**src/rtl/axi4_lite_mac_slave_if.sv**
```systemverilog
// AXI4-Lite slave bus bundle for the MAC register block; master drives requests, slave responds.
interface axi4_lite_mac_slave_if #(
  parameter int unsigned ADDRESS    = 32,
  parameter int unsigned DATA_WIDTH = 32
);
  logic [ADDRESS-1:0]    S_AWADDR;
  logic                  S_AWVALID;
  logic                  S_AWREADY;
  logic [DATA_WIDTH-1:0] S_WDATA;
  logic [3:0]            S_WSTRB;
  logic                  S_WVALID;
  logic                  S_WREADY;
  logic [1:0]            S_BRESP;
  logic                  S_BVALID;
  logic                  S_BREADY;
  logic [ADDRESS-1:0]    S_ARADDR;
  logic                  S_ARVALID;
  logic                  S_ARREADY;
  logic [DATA_WIDTH-1:0] S_RDATA;
  logic [1:0]            S_RRESP;
  logic                  S_RVALID;
  logic                  S_RREADY;

  modport master (
    output S_AWADDR, S_AWVALID, S_WDATA, S_WSTRB, S_WVALID, S_BREADY,
    output S_ARADDR, S_ARVALID, S_RREADY,
    input  S_AWREADY, S_WREADY, S_BRESP, S_BVALID, S_ARREADY, S_RDATA, S_RRESP, S_RVALID
  );

  modport slave (
    input  S_AWADDR, S_AWVALID, S_WDATA, S_WSTRB, S_WVALID, S_BREADY,
    input  S_ARADDR, S_ARVALID, S_RREADY,
    output S_AWREADY, S_WREADY, S_BRESP, S_BVALID, S_ARREADY, S_RDATA, S_RRESP, S_RVALID
  );
endinterface

```
**src/rtl/axi4_lite_mac_slave.sv**
```systemverilog
// AXI4-Lite slave wrapping a 32x32 unsigned multiply-accumulate into a 64-bit accumulator.
// Define MAC_SATURATE_EN to clamp the accumulator on overflow instead of wrapping.
module axi4_lite_mac_slave #(
  parameter int unsigned ADDRESS    = 32,
  parameter int unsigned DATA_WIDTH = 32
) (
  input  logic                  ACLK,
  input  logic                  ARESET,
  axi4_lite_mac_slave_if.slave  axi,
  output logic                  mac_done
);

  localparam int unsigned AccWidth = 2 * DATA_WIDTH;
  localparam logic [1:0]  RespOkay = 2'b00;
  localparam logic [1:0]  RespSlvErr = 2'b10;

  typedef enum logic [1:0] {WIdle, WAck, WResp} w_state_e;
  typedef enum logic [1:0] {RIdle, RAck, RData} r_state_e;

  w_state_e              w_state_q;
  r_state_e              r_state_q;
  logic                  awready_q;
  logic                  bvalid_q;
  logic [1:0]            bresp_q;
  logic                  arready_q;
  logic                  rvalid_q;
  logic [1:0]            rresp_q;
  logic [DATA_WIDTH-1:0] rdata_q;

  logic [DATA_WIDTH-1:0] opa_q;
  logic [DATA_WIDTH-1:0] opb_q;
  logic [AccWidth-1:0]   prod_q;
  logic [AccWidth-1:0]   acc_q;
  logic                  busy_q;
  logic                  done_q;
  logic                  ovf_q;
  logic                  mac_done_q;

  logic [2:0]            waddr;
  logic [2:0]            raddr;
  logic                  w_req;
  logic                  w_bad;
  logic                  r_start;
  logic                  wr_en;
  logic                  ctrl_wr;
  logic                  ctrl_clr;
  logic                  ctrl_start;
  logic [AccWidth-1:0]   prod_d;
  logic [AccWidth:0]     sum;
  logic [DATA_WIDTH-1:0] rd_data;
  logic [1:0]            rd_resp;
  logic                  unused_addr;

  assign waddr = axi.S_AWADDR[4:2];
  assign raddr = axi.S_ARADDR[4:2];
  assign unused_addr = ^{axi.S_AWADDR[ADDRESS-1:5], axi.S_AWADDR[1:0],
                         axi.S_ARADDR[ADDRESS-1:5], axi.S_ARADDR[1:0]};

  assign w_req   = axi.S_AWVALID && axi.S_WVALID;
  assign w_bad   = (waddr[2:1] == 2'b11);
  // Reads wait for an idle write side so a simultaneous write always goes first.
  assign r_start = axi.S_ARVALID && (w_state_q == WIdle) && !w_req;

  assign wr_en      = (w_state_q == WAck);
  assign ctrl_wr    = wr_en && (waddr == 3'd0) && axi.S_WSTRB[0];
  assign ctrl_clr   = ctrl_wr && axi.S_WDATA[1];
  assign ctrl_start = ctrl_wr && axi.S_WDATA[0] && !axi.S_WDATA[1];

  assign prod_d = {{DATA_WIDTH{1'b0}}, opa_q} * {{DATA_WIDTH{1'b0}}, opb_q};
  assign sum    = {1'b0, acc_q} + {1'b0, prod_q};

  always_comb begin
    rd_data = '0;
    rd_resp = RespOkay;
    case (raddr)
      3'd0:    rd_data = '0;
      3'd1:    rd_data = opa_q;
      3'd2:    rd_data = opb_q;
      3'd3:    rd_data = {{(DATA_WIDTH-3){1'b0}}, ovf_q, done_q, busy_q};
      3'd4:    rd_data = acc_q[DATA_WIDTH-1:0];
      3'd5:    rd_data = acc_q[AccWidth-1:DATA_WIDTH];
      default: rd_resp = RespSlvErr;
    endcase
  end

  always_ff @(posedge ACLK) begin
    if (ARESET) begin
      w_state_q <= WIdle;
      awready_q <= 1'b0;
      bvalid_q  <= 1'b0;
      bresp_q   <= RespOkay;
    end else begin
      case (w_state_q)
        WIdle: begin
          if (w_req) begin
            w_state_q <= WAck;
            awready_q <= 1'b1;
          end
        end
        WAck: begin
          w_state_q <= WResp;
          awready_q <= 1'b0;
          bvalid_q  <= 1'b1;
          bresp_q   <= w_bad ? RespSlvErr : RespOkay;
        end
        WResp: begin
          if (axi.S_BREADY) begin
            w_state_q <= WIdle;
            bvalid_q  <= 1'b0;
            bresp_q   <= RespOkay;
          end
        end
        default: w_state_q <= WIdle;
      endcase
    end
  end

  always_ff @(posedge ACLK) begin
    if (ARESET) begin
      r_state_q <= RIdle;
      arready_q <= 1'b0;
      rvalid_q  <= 1'b0;
      rresp_q   <= RespOkay;
      rdata_q   <= '0;
    end else begin
      case (r_state_q)
        RIdle: begin
          if (r_start) begin
            r_state_q <= RAck;
            arready_q <= 1'b1;
          end
        end
        RAck: begin
          r_state_q <= RData;
          arready_q <= 1'b0;
          rvalid_q  <= 1'b1;
          rdata_q   <= rd_data;
          rresp_q   <= rd_resp;
        end
        RData: begin
          if (axi.S_RREADY) begin
            r_state_q <= RIdle;
            rvalid_q  <= 1'b0;
            rdata_q   <= '0;
            rresp_q   <= RespOkay;
          end
        end
        default: r_state_q <= RIdle;
      endcase
    end
  end

  always_ff @(posedge ACLK) begin
    if (ARESET) begin
      opa_q      <= '0;
      opb_q      <= '0;
      prod_q     <= '0;
      acc_q      <= '0;
      busy_q     <= 1'b0;
      done_q     <= 1'b0;
      ovf_q      <= 1'b0;
      mac_done_q <= 1'b0;
    end else begin
      mac_done_q <= 1'b0;
      for (int b = 0; b < 4; b++) begin
        if (wr_en && axi.S_WSTRB[b] && (waddr == 3'd1)) opa_q[8*b +: 8] <= axi.S_WDATA[8*b +: 8];
        if (wr_en && axi.S_WSTRB[b] && (waddr == 3'd2)) opb_q[8*b +: 8] <= axi.S_WDATA[8*b +: 8];
      end
      if (busy_q) begin
        busy_q     <= 1'b0;
        done_q     <= 1'b1;
        mac_done_q <= 1'b1;
        if (sum[AccWidth]) begin
          ovf_q <= 1'b1;
`ifdef MAC_SATURATE_EN
          acc_q <= '1;
`else
          acc_q <= sum[AccWidth-1:0];
`endif
        end else begin
          acc_q <= sum[AccWidth-1:0];
        end
      end else if (ctrl_start) begin
        busy_q <= 1'b1;
        done_q <= 1'b0;
        prod_q <= prod_d;
      end
      // CLR has the last word over any accumulate landing on the same edge.
      if (ctrl_clr) begin
        acc_q  <= '0;
        done_q <= 1'b0;
        ovf_q  <= 1'b0;
      end
    end
  end

  assign axi.S_AWREADY = awready_q;
  assign axi.S_WREADY  = awready_q;
  assign axi.S_BVALID  = bvalid_q;
  assign axi.S_BRESP   = bresp_q;
  assign axi.S_ARREADY = arready_q;
  assign axi.S_RVALID  = rvalid_q;
  assign axi.S_RDATA   = rdata_q;
  assign axi.S_RRESP   = rresp_q;
  assign mac_done      = mac_done_q;

endmodule
```
**src/flat_wrapper.sv**
```systemverilog
// flat-port wrapper written by rule: the top's interface ports become plain ports
module axi4_lite_mac_slave_flat 
#(
  parameter int unsigned ADDRESS    = 32,
  parameter int unsigned DATA_WIDTH = 32
)
  (ACLK, ARESET, mac_done, axi_S_AWADDR, axi_S_AWVALID, axi_S_WDATA, axi_S_WSTRB, axi_S_WVALID, axi_S_BREADY, axi_S_ARADDR, axi_S_ARVALID, axi_S_RREADY, axi_S_AWREADY, axi_S_WREADY, axi_S_BRESP, axi_S_BVALID, axi_S_ARREADY, axi_S_RDATA, axi_S_RRESP, axi_S_RVALID);
  axi4_lite_mac_slave_if #(.ADDRESS(ADDRESS), .DATA_WIDTH(DATA_WIDTH)) axi_i ();
  input  logic ACLK;
  input  logic ARESET;
  output logic mac_done;
  input wire logic [$bits(axi_i.S_AWADDR)-1:0] axi_S_AWADDR;
  input wire logic [$bits(axi_i.S_AWVALID)-1:0] axi_S_AWVALID;
  input wire logic [$bits(axi_i.S_WDATA)-1:0] axi_S_WDATA;
  input wire logic [$bits(axi_i.S_WSTRB)-1:0] axi_S_WSTRB;
  input wire logic [$bits(axi_i.S_WVALID)-1:0] axi_S_WVALID;
  input wire logic [$bits(axi_i.S_BREADY)-1:0] axi_S_BREADY;
  input wire logic [$bits(axi_i.S_ARADDR)-1:0] axi_S_ARADDR;
  input wire logic [$bits(axi_i.S_ARVALID)-1:0] axi_S_ARVALID;
  input wire logic [$bits(axi_i.S_RREADY)-1:0] axi_S_RREADY;
  output wire logic [$bits(axi_i.S_AWREADY)-1:0] axi_S_AWREADY;
  output wire logic [$bits(axi_i.S_WREADY)-1:0] axi_S_WREADY;
  output wire logic [$bits(axi_i.S_BRESP)-1:0] axi_S_BRESP;
  output wire logic [$bits(axi_i.S_BVALID)-1:0] axi_S_BVALID;
  output wire logic [$bits(axi_i.S_ARREADY)-1:0] axi_S_ARREADY;
  output wire logic [$bits(axi_i.S_RDATA)-1:0] axi_S_RDATA;
  output wire logic [$bits(axi_i.S_RRESP)-1:0] axi_S_RRESP;
  output wire logic [$bits(axi_i.S_RVALID)-1:0] axi_S_RVALID;
  assign axi_i.S_AWADDR = axi_S_AWADDR;
  assign axi_i.S_AWVALID = axi_S_AWVALID;
  assign axi_i.S_WDATA = axi_S_WDATA;
  assign axi_i.S_WSTRB = axi_S_WSTRB;
  assign axi_i.S_WVALID = axi_S_WVALID;
  assign axi_i.S_BREADY = axi_S_BREADY;
  assign axi_i.S_ARADDR = axi_S_ARADDR;
  assign axi_i.S_ARVALID = axi_S_ARVALID;
  assign axi_i.S_RREADY = axi_S_RREADY;
  assign axi_S_AWREADY = axi_i.S_AWREADY;
  assign axi_S_WREADY = axi_i.S_WREADY;
  assign axi_S_BRESP = axi_i.S_BRESP;
  assign axi_S_BVALID = axi_i.S_BVALID;
  assign axi_S_ARREADY = axi_i.S_ARREADY;
  assign axi_S_RDATA = axi_i.S_RDATA;
  assign axi_S_RRESP = axi_i.S_RRESP;
  assign axi_S_RVALID = axi_i.S_RVALID;
  axi4_lite_mac_slave #(.ADDRESS(ADDRESS), .DATA_WIDTH(DATA_WIDTH)) u_core (.ACLK(ACLK), .ARESET(ARESET), .axi(axi_i), .mac_done(mac_done));
endmodule
```
**config.mk**
```make
export PLATFORM = asap7
export DESIGN_NAME = axi4_lite_mac_slave_flat
export DESIGN_NICKNAME = d
export VERILOG_FILES = /design/src/rtl/axi4_lite_mac_slave_if.sv /design/src/rtl/axi4_lite_mac_slave.sv /design/src/flat_wrapper.sv
export SDC_FILE = /design/constraint.sdc
export NUM_CORES = 2
export LEC_CHECK = 0
export ABC_AREA = 1
export BUFFER_PORTS_ARGS = -buffer_cell BUFx2_ASAP7_75t_R
export CORE_MARGIN = 2.5
export CORE_UTILIZATION = 55
export CORNER = WC
export CTS_CLUSTER_DIAMETER = 30
export CTS_CLUSTER_SIZE = 24
export DETAILED_ROUTE_END_ITERATION = 8
export GPL_TIMING_DRIVEN = 0
export PLACE_DENSITY = 0.74
export RECOVER_POWER = 100
export SYNTH_ARGS = -nofsm -noshare
export SYNTH_HDL_FRONTEND = slang
export SYNTH_SLANG_ARGS = --single-unit
```
**constraint.sdc**
```tcl
# times in ps, capacitances in fF
create_clock -name ACLK -period 1660 [get_ports ACLK]
set_clock_uncertainty 20 [all_clocks]
set_input_delay 166 -clock ACLK [delete_from_list [all_inputs] [get_ports ACLK]]
set_output_delay 166 -clock ACLK [all_outputs]
set_load 5 [all_outputs]
```
==> results.py <==
metrics = {
    "run_status": {
        "outcome": "complete, no violations",
    },
    "setup_path": {
        "regToRegSetupSlack_ps": 24,
        "cp_data_required_time_ps": 1730,
        "critPathCaptureType": "flip-flop",
        "critical_path.startpoint_type": "flip-flop",
        "worst_path_largest_cell_delay_ps": 117,
        "crit_path_max_fanout": 10,
        "crit_path_top_delay_cell": "FAx1",
        "worstReg2RegEnd": "u_core.prod_q[53]",
        "cp_data_arrival_time_ps": 1706,
        "top_cell_by_count_worst_path": "FAx1",
        "worst-r2r-cell-count": 29,
        "timing.rr.start": "u_core.opa_q[25]",
        "worst-setup-path-type": "reg2reg",
    },
    "route": {
        "routedWlPerCell_microns": 2.69,
        "drt-pass1-iter-count": 6,
        "vias": 51600,
        "drt_iter0_markers": 1256,
        "detail-route-antenna-nets": 0,
        "wirelength_microns": 19200,
        "post-route-drc-count": 0,
        "detail_route.vias_per_cell": 7.23,
    },
    "synth": {
        "synth_largest_type_area_fraction_pct": 26.1,
        "post_synth_fa_ha_maj_area_fraction_pct": 26.3,
        "yosys_register_bits": 238,
        "library_cell_with_the_largest_summed_area_after_synthesis": "FAx1",
        "synth.cell_area_sq_um": 691,
        "postSynthAreaPerCell_sq_um": 0.103,
        "ranking_of_synthesized_cells_by_instance_count": "INVx1 (1968), NOR2x1 (1146), FAx1 (883)",
        "synthDistinctLibCells": 40,
        "synth-seq-area-share_pct": 10.0,
        "postSynth.asyncResetShare_pct": 0,
        "share_of_synthesized_cell_area_in_and_or_nand_and_nor_gates_pct": 23.5,
        "postSynthCellCount": 6681,
        "yosys.cell_count.top_type": "INVx1",
        "synth_compound_gate_area_share_pct": 14.2,
        "post_synth_main_area_contributors": "FAx1 (26%), NOR2x1 (15%), INVx1 (12%)",
        "yosysWarningCount": 1,
        "synth-xor-area-share_pct": 9.25,
        "largest_family_of_logic_cells_by_synthesized_area": "adder cells",
        "leading_register_cell_type_out_of_synthesis": "DFFHQNx1",
    },
    "timing": {
        "final-max-slew-violation-count": 0,
        "final-setup-viol-count": 0,
        "worst_hold_slack_ps": 63.6,
        "worstMarginPinSlew_ps": 255,
        "finalHoldViolCount": 0,
        "finalCritPeriodShare_pct": 98.6,
        "slew_headroom_pct": 20.3,
        "fmax_mhz": 611,
        "finalWorstPathRequiredPeriod_ps": 1636,
    },
    "placed_design": {
        "dp.cells": 7096,
        "placed_area_sq_um": 707,
        "dp_hpwl_microns": 16600,
        "final_weighted_congestion_in_routability_driven_placement": 0.681,
        "place.port_buffers": 88,
    },
    "worst_hold_path": {
        "timing.hold.worst.class": "reg2reg",
        "min-delay-start": "u_core.prod_q[3]",
        "hold_path_end": "u_core.prod_q[3]",
        "hold-path-cell-count": 1,
    },
    "cts": {
        "tritoncts.num_buffers": 13,
        "root_buffer": "BUFx8",
        "holdBufCountCts": 0,
        "worstSkewPairLatency_ps": 120,
        "clkTransAtPathRegs_ps": 27,
        "max-clock-path-buffers": 3,
        "htree_levels": 1,
        "cts.sinks": 238,
        "clock_tree_from_tritoncts": "done",
    },
    "die": {
        "chipHeight_microns": 40.4,
        "ios": 149,
        "core_region_area_sq_um": 1240,
        "die-width_microns": 40.4,
        "fp-row-count": 130,
        "initial_utilization_pct": 55.7,
        "floorplan.die_area_sq_um": 1640,
    },
    "global_route": {
        "grt_pass1_vias": 48400,
        "overflow": 0,
        "first_pass_grt_wire_length_microns": 28300,
        "grt_start_max_net_pins": 25,
        "grt_usage_pct": 14.1,
    },
    "cells_and_area": {
        "finalNonFillerCells": 7142,
        "final_area_sq_um": 716,
        "post_route_cells_drive_above_1_share_pct": 22.8,
        "layout.nets": 7807,
        "area.growth.synth_to_final_pct": 3.53,
        "antenna-diode-count": 0,
        "nFillCells": 6868,
    },
    "power_and_ir_drop": {
        "leakage_nw": 10100,
        "power_uw": 250,
        "peakVddDrop_mv": 0.580,
        "power_per_cell_area_nw_per_um2": 349,
    },
    "job": {
        "cap_viol_max_count": 0,
    },
}
## worst max-delay path by stage
stage | from | to | slack, ps | depth (start not counted)
2_1_floorplan | u_core.opa_q[1] | u_core.prod_q[52] | 213 | 29
5_1_grt | u_core.opb_q[14] | u_core.prod_q[52] | -2 | 28
3_3_place_gp | u_core.opa_q[30] | u_core.prod_q[59] | -103 | 28
4_1_cts | u_core.opb_q[2] | u_core.prod_q[53] | 0.9 | 30
3_5_place_dp | u_core.opa_q[30] | u_core.prod_q[59] | -118 | 28
6_report | u_core.opa_q[25] | u_core.prod_q[53] | 24 | 29
## worst max-delay path, delay by kind of cell (launching register included)
kind | cells | cell delay, ps
AOI/OAI and AO/OA | 6 | 199
xor gates and xnor gates | 1 | 46
adders and majority gates | 8 | 663
buffers and inverters | 10 | 411
DFF | 1 | 102
and+or+nand+nor | 4 | 153
## layout make-up
class                   count  area [sq um]  share of cell area [%]
inverters                1971          86.3                    12.1
clock buffers              14          3.85                   0.538
plain buffers             391          30.7                    4.30
flip-flops and latches    238          69.4                    9.70
tie cells                   2        0.0875                  0.0122
repair buffers            129          9.72                    1.36
multi-input cells        4071           506                    70.7
well taps                 326          9.51                    1.33
## flip-flops by register name, indices dropped and copies added (netlist names), 2 cells and up
signal              count
u_core.opb_q           32
u_core.r_state_q        2
u_core.acc_q           64
u_core.axi.S_RDATA     32
u_core.w_state_q        2
u_core.opa_q           32
u_core.prod_q          64
## kinds of logic (layout without fill, tap and decap cells)
| kind of cell | count (synthesis) | in the layout |
|---|---|---|
| buffers and inverters | 2371 | 2505 |
| XOR/XNOR | 398 | 398 |
| AO/OA/AOI/OAI | 935 | 935 |
| adder cells (fa/ha/maj) | 894 | 894 |
| AND/OR/NAND/NOR | 1844 | 1844 |
| flip-flops | 238 | 238 |
| other | 1 | 2 |
## cells in the final DEF (no fill, tap or decap), drive strengths merged, types with 2 or more instances in the layout
master  instances
TIELO           2
AND3           99
OR3            18
OAI21          92
OR2            21
MAJ            11
AOI21         150
FA            883
DFFHQN        238
AO32           86
AOI211          3
OR5             2
OR4             2
NOR2         1149
AOI221          5
AND2          353
AO221          12
OAI22           7
AND4            3
NAND3           8
INV          1971
OA21          159
OA211          72
NAND2         188
BUF           534
XNOR2          57
AO22            4
AO21          345
XOR2          341
## what timing repair did
item / CTS / global route
pin swaps: 14 / 36
gates cloned: 0 / 0
endpoints found under the setup margin: 31 / 33
hold endpoints to repair: 0 / 0
setup buffers: 18 / 23
gates resized for setup: 9 / 107
## through the flow
step                      util, %  setup slack (ps)  TNS, ps
after detailed placement     57.0              -118    -2133
after global placement       57.0              -103    -1693
after global routing         57.6             -1.96    -1.96
after CTS                    57.4             0.900        0
final                        57.6              24.0        0
after floorplan                 -               213        0
## power breakdown
group | total (mW) | switching [mW] | internal, mW | leakage (nW)
Sequential | 0.136 | 0.000517 | 0.135 | 597
Clock | 0.0837 | 0.0455 | 0.0381 | 82.5
Combinational | 0.0301 | 0.0150 | 0.00573 | 9370
Total | 0.250 | 0.0610 | 0.178 | 10100
## layer usage
layer | share of wire [%] | GRT usage, % | wire length (microns) | vias to the layer above
M3 | 49 | 29.5 | 9490 | 4631
M7 | 0.18 | 0.191 | 34 | -
M5 | 4.7 | 3.91 | 903 | 55
M1 | - | - | - | 17600
M4 | 18 | 6.37 | 3530 | 513
M2 | 27 | 28.9 | 5150 | 28800
M6 | 0.35 | 0.176 | 67 | 10
Note: power is estimated with default switching activity, not from simulation.
